### config.mk
export PLATFORM = ihp-sg13g2
export DESIGN_NAME = bitrev_loader
export DESIGN_NICKNAME = d
export VERILOG_FILES = /design/src/rtl/fft_pkg.sv /design/src/rtl/frame_bank.sv /design/src/rtl/bitrev_loader.sv
export SDC_FILE = /design/constraint.sdc
export NUM_CORES = 1
export LEC_CHECK = 0
export BUFFER_PORTS_ARGS = -buffer_cell sg13g2_buf_2
export CAP_MARGIN = 20
export CORE_MARGIN = 30
export CORE_UTILIZATION = 60
export CTS_CLUSTER_SIZE = 5
export DETAILED_ROUTE_END_ITERATION = 8
export MAX_ROUTING_LAYER = Metal4
export PLACE_DENSITY_LB_ADDON = 0.25
export RECOVER_POWER = 50
export SLEW_MARGIN = 10
export SYNTH_ARGS = -nofsm -noshare
export SYNTH_HDL_FRONTEND = slang
export SYNTH_SLANG_ARGS = --single-unit
### constraint.sdc
create_clock -name clk -period 1.21 [get_ports clk]
set_clock_uncertainty 0.05 [all_clocks]
set_input_delay 0.1815 -clock clk [delete_from_list [all_inputs] [get_ports clk]]
set_output_delay 0.1815 -clock clk [all_outputs]
set_load 0.02 [all_outputs]
### src/rtl/fft_pkg.sv
// Shared constants, types and helpers for the radix-2 FFT datapath stages.
// Used by the input reordering stage and the later butterfly stages.
package fft_pkg;

    localparam int MSB_DEF   = 8;
    localparam int LOG2N_DEF = 3;

    // Selects one of the two ping-pong frame banks.
    typedef logic bank_idx_t;

    // Reverses the low log2n bits of idx. Bits at or above log2n come back zero.
    function automatic logic [31:0] bitrev(input logic [31:0] idx, input int log2n);
        logic [31:0] r;
        r = '0;
        for (int i = 0; i < 32; i++) begin
            if (i < log2n) begin
                r[i] = idx[log2n-1-i];
            end
        end
        return r;
    endfunction

endpackage

### src/rtl/frame_bank.sv
// One N x MSB frame of sample storage: a registered write port and a
// combinational read port. Contents are not reset.
module frame_bank #(
    parameter int MSB   = 8,
    parameter int LOG2N = 3
) (
    input  logic             i_clk,
    input  logic             i_we,
    input  logic [LOG2N-1:0] i_waddr,
    input  logic [MSB-1:0]   i_wdata,
    input  logic [LOG2N-1:0] i_raddr,
    output logic [MSB-1:0]   o_rdata
);
    localparam int N = 1 << LOG2N;

    logic [MSB-1:0] r_mem [N];

    always_ff @(posedge i_clk) begin
        if (i_we) begin
            r_mem[i_waddr] <= i_wdata;
        end
    end

    assign o_rdata = r_mem[i_raddr];

endmodule

### src/rtl/bitrev_loader.sv
// Ping-pong frame buffer that accepts natural-order samples and replays each
// complete frame in bit-reversed order, with the lane select for the demux.
module bitrev_loader
    import fft_pkg::*;
#(
    parameter int MSB   = MSB_DEF,
    parameter int LOG2N = LOG2N_DEF
) (
    input  logic           clk,
    input  logic           rst,
    input  logic           in_valid,
    input  logic [MSB-1:0] in_data,
    output logic           in_ready,
    output logic           out_valid,
    input  logic           out_ready,
    output logic [MSB-1:0] out_data,
    output logic           out_sel,
    output logic           out_first,
    output logic           out_last
);
    localparam int N = 1 << LOG2N;
    localparam logic [LOG2N-1:0] LAST_IDX = LOG2N'(N - 1);

    bank_idx_t        r_wb;
    bank_idx_t        r_rb;
    logic [LOG2N-1:0] r_wp;
    logic [LOG2N-1:0] r_rp;
    logic [1:0]       r_full;
    logic [1:0]       w_full_nxt;
    logic             w_in_acc;
    logic             w_out_acc;
    logic [LOG2N-1:0] w_raddr;
    logic [MSB-1:0]   w_rdata [2];

    assign in_ready  = !r_full[r_wb];
    assign out_valid = r_full[r_rb];
    assign w_in_acc  = in_valid && in_ready;
    assign w_out_acc = out_valid && out_ready;
    assign w_raddr   = LOG2N'(bitrev(32'(r_rp), LOG2N));

    for (genvar g = 0; g < 2; g++) begin : g_bank
        frame_bank #(
            .MSB   (MSB),
            .LOG2N (LOG2N)
        ) u_bank (
            .i_clk   (clk),
            .i_we    (w_in_acc && (r_wb == bank_idx_t'(g))),
            .i_waddr (r_wp),
            .i_wdata (in_data),
            .i_raddr (w_raddr),
            .o_rdata (w_rdata[g])
        );
    end

    // Write and read sides always own different banks, so set and clear never collide.
    always_comb begin
        w_full_nxt = r_full;
        if (w_in_acc && (r_wp == LAST_IDX)) begin
            w_full_nxt[r_wb] = 1'b1;
        end
        if (w_out_acc && (r_rp == LAST_IDX)) begin
            w_full_nxt[r_rb] = 1'b0;
        end
    end

    always_ff @(posedge clk) begin
        if (rst) begin
            r_wb   <= 1'b0;
            r_rb   <= 1'b0;
            r_wp   <= '0;
            r_rp   <= '0;
            r_full <= 2'b00;
        end else begin
            r_full <= w_full_nxt;
            if (w_in_acc) begin
                r_wp <= r_wp + 1'b1;
                if (r_wp == LAST_IDX) begin
                    r_wb <= ~r_wb;
                end
            end
            if (w_out_acc) begin
                r_rp <= r_rp + 1'b1;
                if (r_rp == LAST_IDX) begin
                    r_rb <= ~r_rb;
                end
            end
        end
    end

    assign out_data  = out_valid ? w_rdata[r_rb] : '0;
    assign out_sel   = r_rp[0];
    assign out_first = out_valid && (r_rp == '0);
    assign out_last  = out_valid && (r_rp == LAST_IDX);

endmodule

==> flow_summary.json, run 1 <==
{
  "status": "complete, but fails checks",
  "violations": "fanout limit, setup timing",
  "synthTopCellsByCount": "dfrbpq_1 (141), mux2_1 (123), mux4_1 (30)",
  "stdcell_count": 734,
  "setup_viol": 79,
  "max_freq_mhz": 649,
  "die_w_um": 202,
  "dr.pass1.iters": 5,
  "diodes": 0,
  "ff_latch_area_sq_um": 6920,
  "timing.rr.start": "r_full[0]",
  "p_int_w": 0.0113,
  "netlist.area_leader.share_pct": 57.4,
  "maxSlewHeadroom_pct": 88.2,
  "hp-start": "out_ready",
  "grt_pass1_vias": 4759,
  "p_leak_nw": 394,
  "place_ws_ns": -0.0958,
  "placedInstanceArea_sq_um": 13600,
  "fin_area_sq_um": 15900,
  "seqPwrFrac_pct": 52.7,
  "crit_fanout": 7,
  "clk_pin_slew_ns": 0.03,
  "clk_latency_ns": 0.36,
  "power_w": 0.0134,
  "hpwl_mm": 15.6,
  "synth_area_leaders": "dfrbpq_1 (57%), mux2_1 (19%), mux4_1 (9.5%), buf_4 (1.3%), mux2_2 (1.3%)",
  "end_kind": "output port",
  "htreeDepth": 5,
  "antenna_found_initial": 0,
  "die_area_sq_um": 40700,
  "cts_tree": "done",
  "clockBufferDepth": 3,
  "swShare_pct": 15.9,
  "placed_cells": 649,
  "arrival_ns": 1.31,
  "p_sw_w": 0.00214,
  "drv_slew": 0,
  "n_fill_cell": 648,
  "viasPerCell": 6.18,
  "power.density_nw_per_um2": 844,
  "multi_input_area_sq_um": 4660,
  "yosys_register_bits": 141,
  "syn_area_per_cell_sq_um": 26.2,
  "grt_usage_pct": 10.2,
  "final.setup.worst_slack_ns": -0.330,
  "drv_fanout": 1,
  "io-pin-count": 25,
  "yosysMostFrequentCell": "dfrbpq_1",
  "drc_errors": 0,
  "initialDrtViolationCount": 349,
  "cts_inserted_buffers": 49,
  "hold_viol": 0,
  "hold_depth": 4,
  "start_util_pct": 61.0,
  "die_y_um": 202,
  "clock_sinks": 141,
  "hp-class": "in2reg",
  "ys_types": 35,
  "grt_max_degree": 17,
  "rr_endpoint": "g_bank[0].u_bank.r_mem[5][5]",
  "area_growth_pct": 32.0,
  "synth.yosys.seq_area_share_pct": 57.4,
  "syn_inst": 460,
  "yosysWarnings": 1,
  "crit_type": "reg2out",
  "drv_cap": 0,
  "period_needed_ns": 1.54,
  "reg2reg_slack_ns": -0.13,
  "setup_tns_ns": -5.47,
  "ir_drop_v": 0.00832,
  "worstMarginPinSlew_ns": 0.297,
  "gr-total-overflow": 0,
  "grt_first_pass_wirelength_mm": 34.4,
  "root_buffer": "buf_8",
  "portBuffers": 24,
  "wire_per_inst_um": 32.6,
  "layout-drive-gt1-share_pct": 23.0,
  "taps": 0,
  "r2r_cells": 6,
  "coreArea_sq_um": 19700,
  "combPwrFrac_pct": 5.2,
  "clockPowerShare_pct": 42.1,
  "synth_top_area_cell": "dfrbpq_1",
  "syn_area_sq_um": 12000,
  "rows": 37,
  "synth_ff_type": "dfrbpq_1",
  "fin_crit_sh_pct": 127,
  "grt_setup_unrepaired": "true",
  "routed_wl_mm": 23.9,
  "final_antenna_net_count": 0,
  "cp-start-kind": "register",
  "critPathRequiredTime_ns": 0.98,
  "gp_congestion": 0.581,
  "fin_nets": 735,
  "vias": 4536
}
critical path: stages (launching register included):
cell	delay, ns
dfrbpq_2	0.20
buf_8	0.10
buf_16	0.09
mux4_1	0.24
a22oi_1	0.14
nand2_2	0.09
buf_8	0.09
stage by stage:
stage / hold slack [ns] / utilization, %
6_report: 0.110 / 80.5
5_1_grt: 0.0400 / 80.5
4_1_cts: 0.00144 / 78.6
3_5_place_dp: 0.260 / 69.0
3_3_place_gp: 0.258 / 69.0
2_1_floorplan: 0.190 / -
cells by family (layout without fill, tap and decap cells):
kind of cell / Yosys count / in the layout / share of synthesized area [%]
compound gates: 23 / 23 / 1.93
xor+xnor: 5 / 5 / 0.603
buf+inv: 56 / 190 / 4.97
flops: 141 / 141 / 57.4
mux: 161 / 161 / 29.4
other cells: 1 / 141 / 0.0603
simple gates: 73 / 73 / 5.68
registers in the layout, summed over array words and instances, names as in the netlist, named ones only:
name,cells
g_bank.u_bank.r_mem,128
r_rp,3
r_wp,3
r_full,2
r_rb,1
r_wb,1
per-layer routing:
layer | track usage, % | routed length [um]
Metal5 | - | 0
Metal4 | 0.0745 | 1860
Metal3 | 11.5 | 9800
Metal2 | 18.8 | 12300
power groups by stage:
| stage | registers, W | logic, W | clock network, W |
|---|---|---|---|
| floorplan | 0.00704 | 0.000539 | 0 |
| global route | 0.00710 | 0.000744 | 0.00592 |
| CTS | 0.00706 | 0.000651 | 0.00567 |
| finish | 0.00707 | 0.000692 | 0.00565 |
| global placement | 0.00709 | 0.000607 | 0 |
| detailed placement | 0.00711 | 0.000628 | 0 |
placed cells by master, fill, tap and decap left out, types with 7 or more instances in the layout:
cell and count:
nor2_1 10, dfrbpq_1 136, mux4_1 30, nand2_2 8, a22oi_1 13, buf_1 40
nor3_2 9, buf_8 66, buf_2 33, tiehi 141, inv_1 16, buf_16 18
mux2_1 124, mux2_2 7, dlygate4sd3_1 8
area by class of cell:
cell class                      instances  share of cell area (%)
Timing Repair Buffer                  122                    10.5
Sequential cell                       141                    43.5
Clock inverter                         13                   0.445
Clock buffer                           49                    9.46
Multi-Input combinational cell        262                    29.3
Tie cell                              141                    6.44
Inverter                                6                   0.240
timing repair:
item / 4_1_cts / 5_1_grt
setup buffers: 5 / 10
endpoints found under the hold margin: 14 / 14
gates resized for setup: 28 / 60
hold buffers: 5 / 3
endpoints found under the setup margin: 31 / 125
pin swaps: 10 / 14
how the worst max path moves through the flow:
stage / from / endpoint
finish: register / out_data[7]
global route: register / out_data[3]
CTS: register / out_data[3]
detailed placement: in_valid / g_bank[1].u_bank.r_mem[5][3]
global placement: in_valid / g_bank[1].u_bank.r_mem[5][3]
floorplan: register / out_data[1]
Power figures use the tool's default switching activity.
==> run 2, diff against run 1 <==
--- a/config.mk
+++ b/config.mk
@@ -18,3 +18,4 @@
 export SYNTH_ARGS = -nofsm -noshare
 export SYNTH_HDL_FRONTEND = slang
 export SYNTH_SLANG_ARGS = --single-unit
+export TNS_END_PERCENT = 10
==> flow_summary.json, run 2 (synthesis results as in run 1) <==
{
  "status": "complete, but fails checks",
  "violations": "fanout limit, setup timing",
  "ir_drop_v": 0.00834,
  "io-pin-count": 25,
  "clockBufferDepth": 3,
  "final_cell_mix": "tiehi (141), dfrbpq_1 (137), mux2_1 (124)",
  "die_w_um": 202,
  "seqPwrFrac_pct": 52.8,
  "max_freq_mhz": 641,
  "fin_crit_sh_pct": 129,
  "swShare_pct": 15.8,
  "clock_sinks": 141,
  "ff_latch_area_sq_um": 6910,
  "viasPerCell": 5.97,
  "n_fill_cell": 706,
  "hold_depth": 2,
  "clk_latency_ns": 0.37,
  "grt_max_degree": 17,
  "wire_per_inst_um": 30.6,
  "r2r_cells": 5,
  "cp-endpoint": "out_data[0]",
  "power.density_nw_per_um2": 866,
  "wl_metal2_mm": 11.8,
  "grt_first_pass_wirelength_mm": 34.0,
  "drc_errors": 0,
  "taps": 0,
  "arrival_ns": 1.33,
  "hold_viol": 0,
  "p_sw_w": 0.00212,
  "hp-class": "in2reg",
  "hpwl_mm": 15.6,
  "placedInstanceArea_sq_um": 13600,
  "grt_pass1_vias": 4746,
  "critPathSlowestCell": "mux4_1",
  "period_needed_ns": 1.56,
  "rows": 37,
  "portBuffers": 24,
  "final_common_cell": "tiehi",
  "metal4_length_um": 664,
  "cp-start-kind": "register",
  "grt_setup_unrepaired": "true",
  "crit_chain": "buf_8 -> buf_16 -> mux4_1 -> a22oi_1 -> nand2_2 -> buf_8",
  "p_int_w": 0.0113,
  "multi_input_area_sq_um": 4590,
  "gp_congestion": 0.581,
  "worstMarginPinSlew_ns": 0.302,
  "final.setup.worst_slack_ns": -0.350,
  "fin_area_sq_um": 15500,
  "crit_fanout": 8,
  "reg2reg_slack_ns": -0.12,
  "crit_type": "reg2out",
  "coreArea_sq_um": 19700,
  "routed_wl_mm": 22.0,
  "root_buffer": "buf_8",
  "maxSlewHeadroom_pct": 88.0,
  "grt_usage_pct": 10.1,
  "die_y_um": 202,
  "initialDrtViolationCount": 240,
  "gr-total-overflow": 0,
  "vias": 4289,
  "drv_fanout": 1,
  "cp_common_cell": "buf_8",
  "die_area_sq_um": 40700,
  "combPwrFrac_pct": 5.0,
  "wl_metal3_mm": 9.55,
  "drv_slew": 0,
  "place_ws_ns": -0.0958,
  "largest_reg_flops": 128,
  "final_antenna_net_count": 0,
  "htreeDepth": 5,
  "area_growth_pct": 28.4,
  "slowest_delay_ns": 0.23,
  "antenna_found_initial": 0,
  "largest_register": "g_bank.u_bank.r_mem",
  "p_leak_nw": 405,
  "cts_inserted_buffers": 49,
  "layout-drive-gt1-share_pct": 19.7,
  "critPathRequiredTime_ns": 0.98,
  "timing.rr.start": "r_full[0]",
  "setup_viol": 39,
  "clk_pin_slew_ns": 0.02,
  "drv_cap": 0,
  "clockPowerShare_pct": 42.3,
  "cts_tree": "done",
  "fin_nets": 720,
  "start_util_pct": 61.0,
  "rr_endpoint": "g_bank[0].u_bank.r_mem[0][5]",
  "diodes": 0,
  "end_kind": "output port",
  "reg.largest.list": "g_bank.u_bank.r_mem (128), r_rp (3), r_wp (3)",
  "dr.pass1.iters": 4
}
==> run 2: cell types whose count changed in the layout (fill, tap and decap cells not counted), sizes merged <==
cell and change:
buf -13, dlygate4sd3 -2
==> run 2: area by class of cell <==
| class | count | area share, % |
|---|---|---|
| Clock buffer | 49 | 9.73 |
| Multi-Input combinational cell | 262 | 29.7 |
| Tie cell | 141 | 6.62 |
| Timing Repair Buffer | 107 | 8.56 |
| Sequential cell | 141 | 44.7 |
| Clock inverter | 13 | 0.458 |
| Inverter | 6 | 0.223 |
==> run 2: worst min path at each step <==
stage,slack [ns],end,start
floorplan,0.19,r_wb,rst
global placement,0.26,g_bank[0].u_bank.r_mem[5][5],g_bank[0].u_bank.r_mem[5][5]
detailed placement,0.26,g_bank[0].u_bank.r_mem[0][6],g_bank[0].u_bank.r_mem[0][6]
CTS,0.001,g_bank[1].u_bank.r_mem[0][4],in_data[4]
global route,0.009,g_bank[1].u_bank.r_mem[0][4],in_data[4]
finish,0.01,g_bank[1].u_bank.r_mem[1][4],in_data[4]
==> run 2: routing by layer <==
layer,global-route usage (%),part of all wire [%],vias to the layer above
Metal4,0.0745,3.0,0
Metal5,-,0,-
Metal1,-,-,2195
Metal3,11.5,43,80
Metal2,18.4,54,2014
==> run 2: power by group through the flow <==
stage / combinational [W] / clock [W] / sequential (W)
2_1_floorplan: 0.000539 / 0 / 0.00704
3_3_place_gp: 0.000607 / 0 / 0.00709
3_5_place_dp: 0.000628 / 0 / 0.00711
4_1_cts: 0.000650 / 0.00567 / 0.00706
5_1_grt: 0.000720 / 0.00590 / 0.00709
6_report: 0.000667 / 0.00565 / 0.00706
==> run 2: metrics by stage <==
stage / utilization [%] / hold WS, ns / TNS (ns) / cells / power (W)
after floorplan: - / 0.190 / 0 / 600 / 0.00758
after global placement: 69.0 / 0.258 / -0.941 / 649 / 0.00770
after detailed placement: 69.0 / 0.260 / -1.10 / 649 / 0.00774
after CTS: 78.1 / 0.00144 / -2.90 / 718 / 0.0134
after global routing: 78.3 / 0.00888 / -8.21 / 719 / 0.0137
final: 78.3 / 0.0124 / -4.02 / 719 / 0.0134
==> run 2: timing repair <==
action,CTS,global route
setup buffers,2,0
setup endpoints to repair,31,66
gates resized for setup,20,16
cloned,0,0
hold endpoints to repair,14,4
hold buffers,5,1
pin swaps,8,4
==> run 2: worst max-delay path: cells and delay by family (launching register included) <==
| kind | cells | cell delay (ns) |
|---|---|---|
| multiplexers | 1 | 0.23 |
| AND/OR/NAND/NOR | 1 | 0.11 |
| flip-flops | 1 | 0.20 |
| AO/OA/AOI/OAI | 1 | 0.13 |
| buffers and inverters | 3 | 0.29 |
